--- src/rtl/magic_device_reader_pkg.sv ---
// Shared types and defaults for the magic device burst reader.
package magic_device_reader_pkg;

  localparam int unsigned DEFAULT_DATA_W = 64;
  localparam int unsigned DEFAULT_SEL_W  = 12;
  localparam int unsigned LEN_W          = 8;

  typedef enum logic [1:0] {
    IDLE  = 2'd0,
    BURST = 2'd1,
    DRAIN = 2'd2
  } state_e;

endpackage

--- src/rtl/magic_reader_fifo.sv ---
// Response buffer: DEPTH entries of WIDTH bits with an occupancy count.
// The read port shows zero while empty so downstream sees clean data.
module magic_reader_fifo #(
  parameter int unsigned DEPTH = 4,
  parameter int unsigned WIDTH = 65
) (
  input  logic                         clock,
  input  logic                         reset_n,
  input  logic                         push_i,
  input  logic [WIDTH-1:0]             push_data_i,
  input  logic                         pop_i,
  output logic [WIDTH-1:0]             pop_data_o,
  output logic                         empty_o,
  output logic [$clog2(DEPTH+1)-1:0]   count_o
);

  localparam int unsigned AW = $clog2(DEPTH);
  localparam int unsigned CW = $clog2(DEPTH+1);

  logic [WIDTH-1:0] mem_q [DEPTH];
  logic [WIDTH-1:0] mem_d [DEPTH];
  logic [AW-1:0]    wr_ptr_q, wr_ptr_d;
  logic [AW-1:0]    rd_ptr_q, rd_ptr_d;
  logic [CW-1:0]    count_q, count_d;

  // Next-state for storage, pointers (wrap naturally, DEPTH is 2^n) and count
  always_comb begin
    mem_d    = mem_q;
    wr_ptr_d = wr_ptr_q;
    rd_ptr_d = rd_ptr_q;
    count_d  = count_q;
    if (push_i) begin
      mem_d[wr_ptr_q] = push_data_i;
      wr_ptr_d        = wr_ptr_q + 1'b1;
    end
    if (pop_i) begin
      rd_ptr_d = rd_ptr_q + 1'b1;
    end
    case ({push_i, pop_i})
      2'b10:   count_d = count_q + 1'b1;
      2'b01:   count_d = count_q - 1'b1;
      default: count_d = count_q;
    endcase
  end

  // Storage and pointer registers
  always_ff @(posedge clock or negedge reset_n) begin
    if (!reset_n) begin
      mem_q    <= '{default: '0};
      wr_ptr_q <= '0;
      rd_ptr_q <= '0;
      count_q  <= '0;
    end else begin
      mem_q    <= mem_d;
      wr_ptr_q <= wr_ptr_d;
      rd_ptr_q <= rd_ptr_d;
      count_q  <= count_d;
    end
  end

  assign empty_o    = (count_q == '0);
  assign count_o    = count_q;
  assign pop_data_o = empty_o ? '0 : mem_q[rd_ptr_q];

endmodule

--- src/rtl/magic_device_reader.sv ---
// Burst reader: accepts a (channel, length) request, pulls words from the
// magic device one per cycle under FIFO credit, and streams them out with
// a last marker on the final word.
module magic_device_reader
  import magic_device_reader_pkg::*;
#(
  parameter int unsigned DATA_W = DEFAULT_DATA_W,
  parameter int unsigned SEL_W  = DEFAULT_SEL_W,
  parameter int unsigned DEPTH  = 4
) (
  input  logic              clock,
  input  logic              reset_n,
  input  logic              req_valid,
  output logic              req_ready,
  input  logic [SEL_W-1:0]  req_select,
  input  logic [LEN_W-1:0]  req_len,
  output logic [SEL_W-1:0]  read_select,
  output logic              read_ready,
  input  logic              read_valid,
  input  logic [DATA_W-1:0] read_data,
  output logic              rsp_valid,
  input  logic              rsp_ready,
  output logic [DATA_W-1:0] rsp_data,
  output logic              rsp_last
);

  localparam int unsigned CW = $clog2(DEPTH+1);

  state_e             state_q, state_d;
  logic [LEN_W:0]     remaining_q, remaining_d;
  logic               pending_q, pending_d;
  logic               pending_last_q, pending_last_d;
  logic [SEL_W-1:0]   read_select_q, read_select_d;

  logic [CW-1:0]      fifo_count;
  logic               fifo_empty;
  logic               fifo_pop;
  logic [DATA_W:0]    fifo_out;
  logic               credit_ok;
  logic               beat;

  // A word in flight (pending) already owns a FIFO slot, so it counts
  // against the credit; this keeps the FIFO from ever overflowing.
  always_comb begin
    credit_ok = (({1'b0, fifo_count} + {{CW{1'b0}}, pending_q}) < (CW+1)'(DEPTH));
  end

  // Next-state, burst bookkeeping and handshake outputs
  always_comb begin
    state_d        = state_q;
    remaining_d    = remaining_q;
    read_select_d  = read_select_q;
    req_ready      = (state_q == IDLE);
    read_ready     = (state_q == BURST) && (remaining_q != '0) && credit_ok;
    beat           = read_ready && read_valid;
    pending_d      = beat;
    pending_last_d = beat && (remaining_q == (LEN_W+1)'(1));

    case (state_q)
      IDLE: begin
        if (req_valid) begin
          read_select_d = req_select;
          remaining_d   = {1'b0, req_len} + 1'b1;
          state_d       = BURST;
        end
      end
      BURST: begin
        if (beat) begin
          remaining_d = remaining_q - 1'b1;
          if (remaining_q == (LEN_W+1)'(1)) begin
            state_d = DRAIN;
          end
        end
      end
      DRAIN: begin
        if (pending_q && pending_last_q) begin
          state_d = IDLE;
        end
      end
      default: state_d = IDLE;
    endcase
  end

  // Control registers
  always_ff @(posedge clock or negedge reset_n) begin
    if (!reset_n) begin
      state_q        <= IDLE;
      remaining_q    <= '0;
      pending_q      <= 1'b0;
      pending_last_q <= 1'b0;
      read_select_q  <= '0;
    end else begin
      state_q        <= state_d;
      remaining_q    <= remaining_d;
      pending_q      <= pending_d;
      pending_last_q <= pending_last_d;
      read_select_q  <= read_select_d;
    end
  end

  assign read_select = read_select_q;
  assign fifo_pop    = !fifo_empty && rsp_ready;

  magic_reader_fifo #(
    .DEPTH (DEPTH),
    .WIDTH (DATA_W + 1)
  ) u_fifo (
    .clock       (clock),
    .reset_n     (reset_n),
    .push_i      (pending_q),
    .push_data_i ({pending_last_q, read_data}),
    .pop_i       (fifo_pop),
    .pop_data_o  (fifo_out),
    .empty_o     (fifo_empty),
    .count_o     (fifo_count)
  );

  assign rsp_valid = !fifo_empty;
  assign rsp_data  = fifo_out[DATA_W-1:0];
  assign rsp_last  = fifo_out[DATA_W];

endmodule

--- config.mk ---
export PLATFORM = asap7
export DESIGN_NAME = magic_device_reader
export DESIGN_NICKNAME = d
export VERILOG_FILES = /design/src/rtl/magic_device_reader_pkg.sv /design/src/rtl/magic_reader_fifo.sv /design/src/rtl/magic_device_reader.sv
export SDC_FILE = /design/constraint.sdc
export NUM_CORES = 1
export LEC_CHECK = 0
export ABC_CLOCK_PERIOD_IN_PS = 340
export BUFFER_PORTS_ARGS = -buffer_cell BUFx2_ASAP7_75t_R
export CAP_MARGIN = 20
export CELL_PAD_IN_SITES_DETAIL_PLACEMENT = 1
export CELL_PAD_IN_SITES_GLOBAL_PLACEMENT = 1
export CORE_UTILIZATION = 48
export CORNER = TC
export DETAILED_ROUTE_END_ITERATION = 8
export GPL_ROUTABILITY_DRIVEN = 0
export PLACE_DENSITY_LB_ADDON = 0.1
export SETUP_SLACK_MARGIN = 10.0
export SLEW_MARGIN = 20
export SYNTH_ARGS = -nofsm -noshare
export SYNTH_HDL_FRONTEND = slang
export SYNTH_HIERARCHICAL = 1
export SYNTH_MINIMUM_KEEP_SIZE = 0
export SYNTH_SLANG_ARGS = --single-unit
--- constraint.sdc ---
# times in ps, capacitances in fF
create_clock -name clock -period 340 [get_ports clock]
set_clock_uncertainty 10 [all_clocks]
set_input_delay 34 -clock clock [delete_from_list [all_inputs] [get_ports clock]]
set_output_delay 34 -clock clock [all_outputs]
set_load 2 [all_outputs]
After elaboration in Yosys (flattened, before gate mapping)
Cells that the tools add are included.
{ "classes": {"addsub": 7, "n_lt_le_gt_ge": 4, "eq_ne": 9, "n_mux": 16, "bitwise": 2, "reduce_logical": 16} }
{ "ops": {"columns": ["op", "n"], "rows": [
  ["$bwmux 260", 1],
  ["$mux 65", 4],
  ["$bmux 65 s2", 1],
  ["$demux 65 s2", 1],
  ["$mux 9", 2],
  ["$pmux 9 s2", 1],
  ["$add 8x1->9 const B", 1],
  ["$eq 9x1->1 const B", 1],
  ["$reduce_bool 9->1", 1],
  ["$sub 9x1->9 const B", 1],
  ["$mux 2", 4],
  ["$logic_and 1x1->1", 7],
  ["$ge 3x3->1 const B", 2],
  ["$ne 2x2->1 const B", 3],
  ["$not 2->3", 2],
  ["$pmux 2 s3", 1],
  ["$pmux 3 s2", 1],
  ["$add 2x1->2 const B", 2],
  ["$add 3x1->4", 1],
  ["$eq 2x1->1 const B", 2],
  ["$eq 2x2->1 const B", 2],
  ["$lt 4x3->1 const B", 1],
  ["$reduce_and 4->1", 1],
  ["$reduce_bool 2->1", 2],
  ["9 further kinds", 9]
]} }
{ "word_totals": {"ff_bits": 292, "input_bits": 89, "output_inout_bits": 80, "word_cells": 66} }

Longest topological paths before layout
Gate-level depths: netlist (run 1).
{ "depth": {"ltp_word": 6, "ltp_mapped": 9, "mapped_depth_nobuf": 8} }

Hierarchy
The synthesis (run 1) kept the hierarchy.
{ "modules_own_cells": {"columns": ["module", "instances", "cells_each", "area_each_um2"], "rows": [
  ["magic_reader_fifo", 1, 1380, 198.915],
  ["magic_device_reader", 1, 155, 21.797]
]} }

Worst setup path before layout (run 1)
Ideal clock, no wire load.
{ "synth_path": {"kind": "register -> register", "from": "reg remaining_q[0]", "to": "reg remaining_q[0]", "t_arrival_ps": 271.7, "t_required_ps": 303.5, "setup_slack_ps": 31.8, "path_stages_with_launch": 6, "path_buffers": 0, "period_less_slack_ps": 308.2, "path_cell_list": "DFFASRHQNx1 -> AND4x2 -> AND4x2 -> AOI211x1 -> OA211x2 -> AOI21x1"} }
{ "synth_between": {"elab_chain_len": 6} }
{ "synth_lines": {"columns": ["item", "line_no", "source"], "rows": [
  ["start, declared", "magic_device_reader.sv:30", "logic [LEN_W:0] remaining_q, remaining_d;"],
  ["start signal, assigned", "magic_device_reader.sv:94", "remaining_q <= remaining_d;"],
  ["branches (longest 6 deep; another with $sub 9x1->9)", null, null]
]} }
Several ways; the timed one is not identified. The select of a mux whose other input is x is not followed.
A chain may end at the register's enable or synchronous reset.

Worst setup path after layout (run 1)
{ "layout_path": {"from": "reg u_fifo.rd_ptr_q[0]", "to": "out rsp_last"} }
{ "layout_between": {"elab_chain_len": 5} }
{ "layout_lines": {"columns": ["item", "line_no", "source"], "rows": [
  ["start, declared", "magic_reader_fifo.sv:23", "logic [AW-1:0] rd_ptr_q, rd_ptr_d;"],
  ["start signal, assigned", "magic_reader_fifo.sv:56", "rd_ptr_q <= rd_ptr_d;"],
  ["$not 2->3 (implied by the code)", "magic_reader_fifo.sv:63", "assign pop_data_o = empty_o ? '0 : mem_q[rd_ptr_q];"],
  ["$bmux 65 s2", "magic_reader_fifo.sv:63", null],
  ["$mux 65 (implied by the code) (2 in series)", "magic_reader_fifo.sv:63", null],
  ["$mux 65", "magic_reader_fifo.sv:63", null],
  ["end, declared", "magic_device_reader.sv:24", "output logic rsp_last"]
]} }
No other way between the ends. The select of a mux whose other input is x is not followed.

==> results.md, run 1 <==
Run status:
- The run finished, with violations left.
- The checks that failed: negative setup slack.

Critical path:
- STA classifies the critical path endpoint as a primary output.
- The type of the worst setup path is reg2out.
- The setup slack on the worst flop-to-flop path is 16 ps.
- For the worst setup path, the data arrival time is 333 ps.
- For this design, the slowest cell found on the critical path is DFFASRHQNx1.
- The critical path required time is 296 ps.
- In this run the worst path has a maximum fanout of 17.
- On the worst path, the slowest cell contributes a delay of 62 ps.
- The worst register-to-register path has a depth of 7.
- In this run the critical register-to-register path is launched from pending_q$_DFF_PN0_.
- Traced cell by cell, the critical path runs through BUFx6f > BUFx12f > BUFx12f > BUFx10 > OA211x2 > OA21x2 > BUFx6f.
- The critical path contains buffers and inverters numbering 5 combined.
- The largest delay contributor family on the critical path is buffers and inverters.
- The capturing point of the worst reg2reg path is u_fifo/mem_q[244]$_DFFE_PN0P_.
- The launching element type of the critical path is a flip-flop.

Placed design:
- The HPWL after detailed placement is 2980 µm.
- The number of placed instances, taps included, is 2077.
- Port buffering added 168 buffers.

Final layout:
- The number of antenna diodes is 0.
- Summing all flip-flop and latch instances after layout gives 111 µm².
- The net count of the finished layout is 2390.
- The layout has 3471 filler cells.
- The layout overhead on the synthesized area is 30.8%.
- The non-filler instance count after layout is 2468.
- The post-route netlist has 38.5% of its cells at a drive strength greater than 1.
- The area of the multi-input gates is 94.2 µm².

STA:
- Setup repair after global routing could not meet its margin everywhere.
- The final hold violation count is 0.
- The fmax is 2.65 GHz.
- Setup violations remaining at the end of the flow were counted as 65.
- The time the worst path needs with I/O delays and setup is 377 ps.
- At the pin with the least slew margin, the transition time is 162 ps.
- The final number of max-transition violations is 0.
- The final cycle utilization of the critical path is 111%.
- The worst path setup slack after routing is -37.0 ps.
- Hold is met by 3.68 ps.
- The worst slew slack as a fraction of its limit is 49.3%.
- In the final timing run, aggregate negative setup slack is -1895 ps.

Floorplanning:
- In this run the core area contains 79 standard-cell rows.
- The horizontal extent of the die is 23.4 µm.
- The boundary pin count is 169.
- The initial utilization of the core area, before any placement, comes to 48.4%.
- The total area inside the core boundary comes to 456 µm².
- Measured along the y axis, the die boundary spans 23.4 µm.
- The die covers 550 µm².

Global route:
- The M2 layer usage reported by global route is 28.2%.
- The first global-routing pass estimated 8780 µm of wire.
- Global routing used 2.00% of the available M4 tracks.
- The total track usage is 12.1%.
- The maximum number of pins on one net before global-route repair is 95.
- The most used routing layer in global routing is M2.
- In the global route stage, M3 resource usage came out at 26.6%.
- For this run the aggregate overflow at the end of global routing stands at 0.
- The via count of the first global-routing pass is 16600.

Logic synthesis:
- In the post-synthesis netlist, the biggest area contributors are DFFASRHQNx1, AO21x1, NOR2x1, OA211x2, NAND2x1.
- After synthesis, the largest area contributor takes up 50.2% of total cell area.
- The top flip-flop cell by instance count after synthesis is DFFASRHQNx1.
- The Yosys step of the flow raised 33 warnings.
- The share of the Yosys chip area taken by registers is 50.2%.
- The number of instances in the synthesized netlist is 1535.
- In this run, distinct cell masters in the synthesized netlist total 33.
- Synthesis inferred 292 register bits.
- The average instance in the mapped netlist occupies 0.144 µm².
- After synthesis the cells add up to 221 µm².
- The most area-hungry cell type in the Yosys netlist is DFFASRHQNx1.
- The share of synthesized flip-flops with an asynchronous set or reset is 100%.

Detailed routing:
- The sum of routed wire length over all layers is 5690 µm.
- The final routed wire length divided by cell count is 2.30 µm.
- Once detail routing completed, the nets flagged for antenna violations numbered 0.
- In the routed layout, each cell is associated on average with a via count of 6.86.
- The length of the first detailed-routing pass in iterations is 4.
- The number of design rule violations left after detail routing is 0.
- For this block, the via count after detailed routing is 16900.
- The first routing iteration left 438 violations.

Clock network:
- The number of H-tree levels is 1.
- Clock latency on the worst-skew pair, taken at its later pin, is 88 ps.
- TritonCTS built the clock tree.
- The cell sitting at the root of the clock tree is a BUFx8.
- Clock-pin slew was measured on the worst setup and hold paths at 17 ps.
- No sink is reached through more buffers than the 3 on the longest clock path.
- The CTS sink count is 292.
- The number of buffers created by CTS is 18.

Job:
- The count of max-cap constraint violations is 0.

Power:
- The switching power of the nets is 2.22 mW.
- The relative contribution of the clock network to total power is 12.4%.
- In this run switching power makes up 36.5% of total power.
- The internal power of the cells totals 3.86 mW.
- The power consumption is 6.09 mW.
- The worst ir drop on vdd is 9210 µV.
- Dividing total power by cell area gives a power density of 21100 nW/µm².
- The combinational share of power is 56.4%.
- The leakage power figure is 209 nW.
- The sequential cell fraction of total power is 31.2%.

Min path:
- The launch point of the worst hold path is req_len[3].
- The worst hold path terminates at remaining_q[3]$_DFFE_PN0P_.
- The depth of the worst hold-timing path is 5.
- The kind of path behind the tightest hold check is in2reg.
## power groups by stage
stage | Combinational (mW) | Sequential (mW) | Clock [mW]
detailed placement | 2.67 | 1.89 | 0
global route | 3.58 | 1.92 | 0.788
floorplan | 2.20 | 1.86 | 0
global placement | 2.64 | 1.89 | 0
CTS | 3.24 | 1.88 | 0.757
finish | 3.44 | 1.90 | 0.754
## area by class of cell
| cell class | instances | area share (%) |
|---|---|---|
| Tap cell | 158 | 1.60 |
| Tie cell | 292 | 4.42 |
| Timing Repair Buffer | 567 | 18.2 |
| Inverter | 163 | 2.53 |
| Clock inverter | 7 | 0.207 |
| Clock buffer | 22 | 2.11 |
| Multi-Input combinational cell | 967 | 32.6 |
| Sequential cell | 292 | 38.3 |
## state kept, by name, summed over array words and instances (netlist names)
register / count
remaining_q: 9
pending_last_q: 1
read_select: 12
u_fifo/rd_ptr_q: 2
u_fifo/count_o: 3
pending_q: 1
u_fifo/mem_q: 260
state_q: 2
u_fifo/wr_ptr_q: 2
## synthesized netlist by cell type, types with 3 or more instances
library cell / instances
NOR2x1: 262
BUFx2: 67
DFFASRHQNx1: 292
AND3x1: 17
OAI22x1: 3
AO21x1: 284
BUFx3: 17
INVx2: 5
AND2x2: 17
NAND2x1: 137
AOI21x1: 8
BUFx6f: 22
XNOR2x2: 11
BUFx12f: 4
OA21x2: 76
INVx1: 158
OA211x2: 132
## logic make-up after synthesis
| group | synth area share, % |
|---|---|
| buf+inv | 8.13 |
| compound gates | 23.0 |
| flops | 50.2 |
| xor+xnor | 0.945 |
| other cells | 0.0396 |
| simple gates | 17.8 |
## metal layers
metal | part of all wire [%] | wire [µm]
M7 | 0 | 0
M6 | 0 | 0
M5 | 2.6 | 149
M4 | 7.5 | 424
M3 | 52 | 2960
M2 | 38 | 2150
## worst reg2reg max path, stage delays in order (launching register included)
cell         delay [ps]
DFFASRHQNx1          65
INVx2                14
BUFx3                28
AND3x1               38
BUFx10               42
NOR2x1               73
AO21x1               27
BUFx2                20
## stage by stage
stage          cell area, µm²  utilization [%]  setup slack, ps
5_1_grt                   289             63.3            -44.9
2_1_floorplan             233                -             31.8
4_1_cts                   283             62.0            -25.1
3_3_place_gp              245             53.8             51.2
6_report                  289             63.3            -37.0
3_5_place_dp              245             53.8             44.3
## placed cells by master (no fill, tap or decap), drive strengths merged
cell       instances
OA21              76
NAND2            137
OA211            132
INV              170
OR2                1
AO32               1
OAI21              1
AND3              17
TIEHI            292
NOR2             262
AOI22              2
AND4               3
XNOR2             11
XOR2               2
AND5               3
OR4                1
BUF              589
OAI22              3
AO211              2
AOI21              8
AO21             284
AND2              18
AOI211             2
OR3                1
DFFASRHQN        292
## how the worst max path moves through the flow
| stage | from | endpoint | slack (ps) | depth (start not counted) |
|---|---|---|---|---|
| after global routing | u_fifo/rd_ptr_q[0]$_DFFE_PN0P_ | rsp_data[52] | -45 | 7 |
| final | u_fifo/rd_ptr_q[0]$_DFFE_PN0P_ | rsp_last | -37 | 7 |
| after global placement | u_fifo/rd_ptr_q[0]$_DFFE_PN0P_ | rsp_data[28] | 51 | 5 |
| after detailed placement | remaining_q[2]$_DFFE_PN0P_ | remaining_q[4]$_DFFE_PN0P_ | 44 | 6 |
| after CTS | u_fifo/rd_ptr_q[0]$_DFFE_PN0P_ | rsp_data[55] | -25 | 6 |
| after floorplan | remaining_q[0]$_DFFE_PN0P_ | remaining_q[0]$_DFFE_PN0P_ | 32 | 5 |
## what timing repair did
action | 4_1_cts | 5_1_grt
cloned | 21 | 4
setup endpoints to repair | 66 | 66
hold buffers | 311 | 1
endpoints found under the hold margin | 372 | 1
setup buffers | 5 | 21
pin swaps | 22 | 29
No activity file was read; power rests on OpenSTA's default activity.
==> inputs of run 2 (changes only) <==
--- a/config.mk
+++ b/config.mk
@@ -8,10 +8,11 @@
 export ABC_CLOCK_PERIOD_IN_PS = 340
 export BUFFER_PORTS_ARGS = -buffer_cell BUFx2_ASAP7_75t_R
 export CAP_MARGIN = 20
-export CELL_PAD_IN_SITES_DETAIL_PLACEMENT = 1
+export CELL_PAD_IN_SITES_DETAIL_PLACEMENT = 0
 export CELL_PAD_IN_SITES_GLOBAL_PLACEMENT = 1
 export CORE_UTILIZATION = 48
 export CORNER = TC
+export CTS_BUF_LIST = BUFx8_ASAP7_75t_R
 export DETAILED_ROUTE_END_ITERATION = 8
 export GPL_ROUTABILITY_DRIVEN = 0
 export PLACE_DENSITY_LB_ADDON = 0.1
@@ -19,6 +20,4 @@
 export SLEW_MARGIN = 20
 export SYNTH_ARGS = -nofsm -noshare
 export SYNTH_HDL_FRONTEND = slang
-export SYNTH_HIERARCHICAL = 1
-export SYNTH_MINIMUM_KEEP_SIZE = 0
 export SYNTH_SLANG_ARGS = --single-unit
==> run 2 against run 1 <==
  * The flow still finishes with violations (negative setup slack)
  * Sequential cell count stayed put
  * First-iteration DRC count is 23% lower
  * Critical endpoint unchanged
  * Sequential share of layout area hardly changed
  * Largest power group unchanged
  * Critical path depth stayed put
  * Synthesized area is 0.89% lower
==> results.md, run 2 <==
Clock network:
- The number of buffers created by CTS is 39 (+21).
- The clock edge transition at the registers on the reported setup and hold paths is 15 ps (-2 ps).
- The maximum number of buffers from clock root to sink was 3 (unchanged).
- The insertion delay to the later sink of the worst-skew pair came to 83 ps (-4 ps).
- The number of H-tree levels is 2 (+1).
- The CTS sink count is 292 (unchanged).
- TritonCTS built the clock tree.
- The tree is rooted in a BUFx8.

Final layout:
- u_fifo.mem_q holds more flip-flops than any other register.
- The share of final-layout standard cells stronger than drive strength 1 is 40.2% (+1.7 points).
- The utilization of the core after routing is 64.4% (+1.1 points).
- The net count of the finished layout was 2387 (-0.13%).
- The number of antenna diodes is 0 (unchanged).
- Leaving out fill and tap cells, the most frequent cells in the layout are BUFx2, DFFASRHQNx1, TIEHIx1, AO21x1, NOR2x1.
- The number of flip-flops under the largest register name is 260 (unchanged).
- The most frequent standard cell in the layout excluding fill and tap cells is BUFx2.
- The area of all placed cells without fillers came to 289 µm² (about the same).
- The layout overhead on the synthesized area is 32.0%.

Detailed routing:
- The sum of routed wire length over all layers is 5200 µm (-8.6%).
- The total number of vias was 16800 (-0.97%).
- The number of design rule violations left after detail routing came to 0 (unchanged).
- The number of vias per cell was 6.76 (-1.4%).
- The number of antenna-violating nets in the routed design is 0 (unchanged).
- The length of the first detailed-routing pass in iterations was 3 (-1).
- The final routed wire length divided by cell count is 2.10 µm (-9.0%).
- The violation count after the first detailed-route iteration came to 338 (-23%).

Floorplanning:
- The boundary pin count is 169 (unchanged).
- The initial cell density of the core is 48.8% (+0.43 points).
- The horizontal extent of the die is 23.3 µm (-0.41%).
- The row count is 78 (-1.3%).
- The core outline area was 448 µm² (-1.8%).
- The die outline area is 545 µm² (-0.82%).
- The y dimension of the die is 23.3 µm (-0.41%).

STA:
- The final cycle utilization of the critical path was 107% (-4.3 points).
- The final hold violation count came to 0 (unchanged).
- The worst path setup slack after routing is -22.5 ps (+14.5 ps).
- The final setup violation count is 65 (unchanged).
- The pin slew with the least headroom to its limit is 162 ps (-0.611 ps).
- The final number of max-transition violations is 0 (unchanged).
- The final hold slack is 6.24 ps (+2.56 ps).
- The worst slew slack as a fraction of its limit is 49.5% (+0.19 points).
- The fmax is 2.76 GHz (+4.0%).
- Setup repair after global routing could not meet its margin everywhere.
- The time the worst path needs with I/O delays and setup was 362 ps (-14.5 ps).

Power:
- The worst ir drop on vdd was 8980 µV (-2.5%).
- The power consumption was 6.31 mW (+3.6%).
- The leakage power figure was 209 nW (about the same).
- The power density over the cells came to 21800 nW/µm² (+3.6%).

Critical path:
- The data arrival time of the critical path is 318 ps (-15 ps).
- The worst setup path is launched from a flip-flop.
- The critical path endpoint category is a primary output.
- The critical path required time was 296 ps (about the same).
- The count of cells along the worst register-to-register path is 7 (unchanged).
- By startpoint and endpoint, the worst setup path is classified as reg2out.
- The maximum net fanout on the critical path is 13 (-4).

Global route:
- The maximum number of pins on one net before global-route repair is 69 (-27%).
- The total track usage is 11.4% (-0.72 points).
- The total congestion overflow is 0 (unchanged).
- The global-route wire length before repair came to 8020 µm (-8.6%).
- The via count of the first global-routing pass was 15600 (-6.3%).

Job:
- The count of max-cap constraint violations was 0 (unchanged).

Run status:
- The final reports fail on negative setup slack.
- The run finished, with violations left.

Logic synthesis:
- The share of synthesized flip-flops with an asynchronous set or reset was 100% (unchanged).
- The top flip-flop cell by instance count after synthesis is DFFASRHQNx1.
- The total of warnings raised by yosys is 1 (-97%).
- The area of the mapped netlist is 219 µm² (-0.89%).
- The number of register bits inferred by synthesis is 292 (unchanged).
- After synthesis, the cell types taking the most area are DFFASRHQNx1, AO21x1, NOR2x1, OA211x2, NAND2x1.
- By count the netlist is led by DFFASRHQNx1, AO21x1, NOR2x1.
- The sequential fraction of the synthesis area is 50.6% (+0.45 points).
- The per-instance average area after synthesis is 0.142 µm² (-1.3%).
- Yosys instantiated no cell more often than DFFASRHQNx1.
- The most area-hungry cell type in the Yosys netlist is DFFASRHQNx1.
- The top cell type's share of synthesized area is 50.6% (+0.45 points).
- The count of unique library cells instantiated by Yosys is 33 (unchanged).
- The number of instances in the synthesized netlist is 1541 (+0.39%).

Placed design:
- The HPWL after detailed placement came to 2820 µm (-5.3%).
- The setup slack at placement is 48.5 ps (+4.19 ps).
- The instance area at placement is 245 µm² (about the same).
- The total of buffers placed on input and output ports was 168 (unchanged).

Min path:
- The depth of the worst hold-timing path is 5 (unchanged).
- The kind of path behind the tightest hold check is in2reg.
run 2: cell types whose count changed after synthesis, sizes merged, moves of 4 or more:
| cell | delta |
|---|---|
| OA21 | +5 |
| AO21 | -11 |
| AND2 | +63 |
| OR3 | +7 |
| XNOR2 | -4 |
| NAND2 | +8 |
| NOR2 | -66 |
run 2: critical path, stage by stage (launching register included):
cell and delay, ps:
DFFASRHQNx1 58, BUFx6f 28, BUFx6f 23, BUFx16f 23, NAND2x1 9, OA211x2 35, OA21x2 28, BUFx2 24
run 2: metal layers:
| layer | vias up | GRT usage [%] | routed length (µm) |
|---|---|---|---|
| M7 | - | 0 | 0 |
| M6 | 0 | 0 | 0 |
| M5 | 2 | 2.60 | 167 |
| M4 | 163 | 2.29 | 491 |
| M3 | 946 | 23.6 | 2580 |
| M2 | 9367 | 27.3 | 1960 |
| M1 | 6288 | - | - |
run 2: layout make-up:
type | instances | area [µm²]
Clock buffer | 47 | 8.22
Clock inverter | 20 | 1.24
Fill cell | 2472 | 159
Inverter | 160 | 7.01
Multi-Input combinational cell | 974 | 94.4
Sequential cell | 292 | 111
Tap cell | 156 | 4.55
Tie cell | 292 | 12.8
Timing Repair Buffer | 539 | 49.8
run 2: kinds of logic after synthesis:
| kind of cell | after synthesis | synth area share, % |
|---|---|---|
| AO/OA/AOI/OAI | 504 | 22.9 |
| XOR/XNOR | 12 | 0.880 |
| buffers and inverters | 274 | 7.09 |
| flip-flops | 292 | 50.6 |
| other | 1 | 0.0200 |
| AND/OR/NAND/NOR | 458 | 18.5 |
run 2: through the flow:
| stage | cells | TNS [ps] |
|---|---|---|
| after floorplan | 1832 | 0 |
| after global routing | 2480 | -1899 |
| after detailed placement | 2078 | 0 |
| after CTS | 2462 | -1348 |
| final | 2480 | -1093 |
| after global placement | 2078 | 0 |
run 2: what timing repair did:
action	4_1_cts	5_1_grt
hold buffers	292	2
setup endpoints to repair	67	73
pin swaps	5	36
gates resized for setup	83	86
setup buffers	10	8
endpoints found under the hold margin	335	4
cloned	15	6
run 2: report_power, final:
group / internal (mW) / switching, mW
logic: 1.98 / 1.55
registers: 1.59 / 0.328
clock network: 0.479 / 0.376
run 2: worst paths after layout:
path | from | to | slack [ps]
worst max-delay path | u_fifo.rd_ptr_q[0]$_DFFE_PN0P_ | rsp_last | -22
worst min-delay path | req_len[5] | remaining_q[5]$_DFFE_PN0P_ | 6
worst max register to register | pending_q$_DFF_PN0_ | u_fifo.mem_q[228]$_DFFE_PN0P_ | 7
worst min register to register | remaining_q[7]$_DFFE_PN0P_ | remaining_q[7]$_DFFE_PN0P_ | 48
max in group asynchronous | reset_n | u_fifo.mem_q[188]$_DFFE_PN0P_ | 191
min in group asynchronous | reset_n | u_fifo.mem_q[47]$_DFFE_PN0P_ | 20
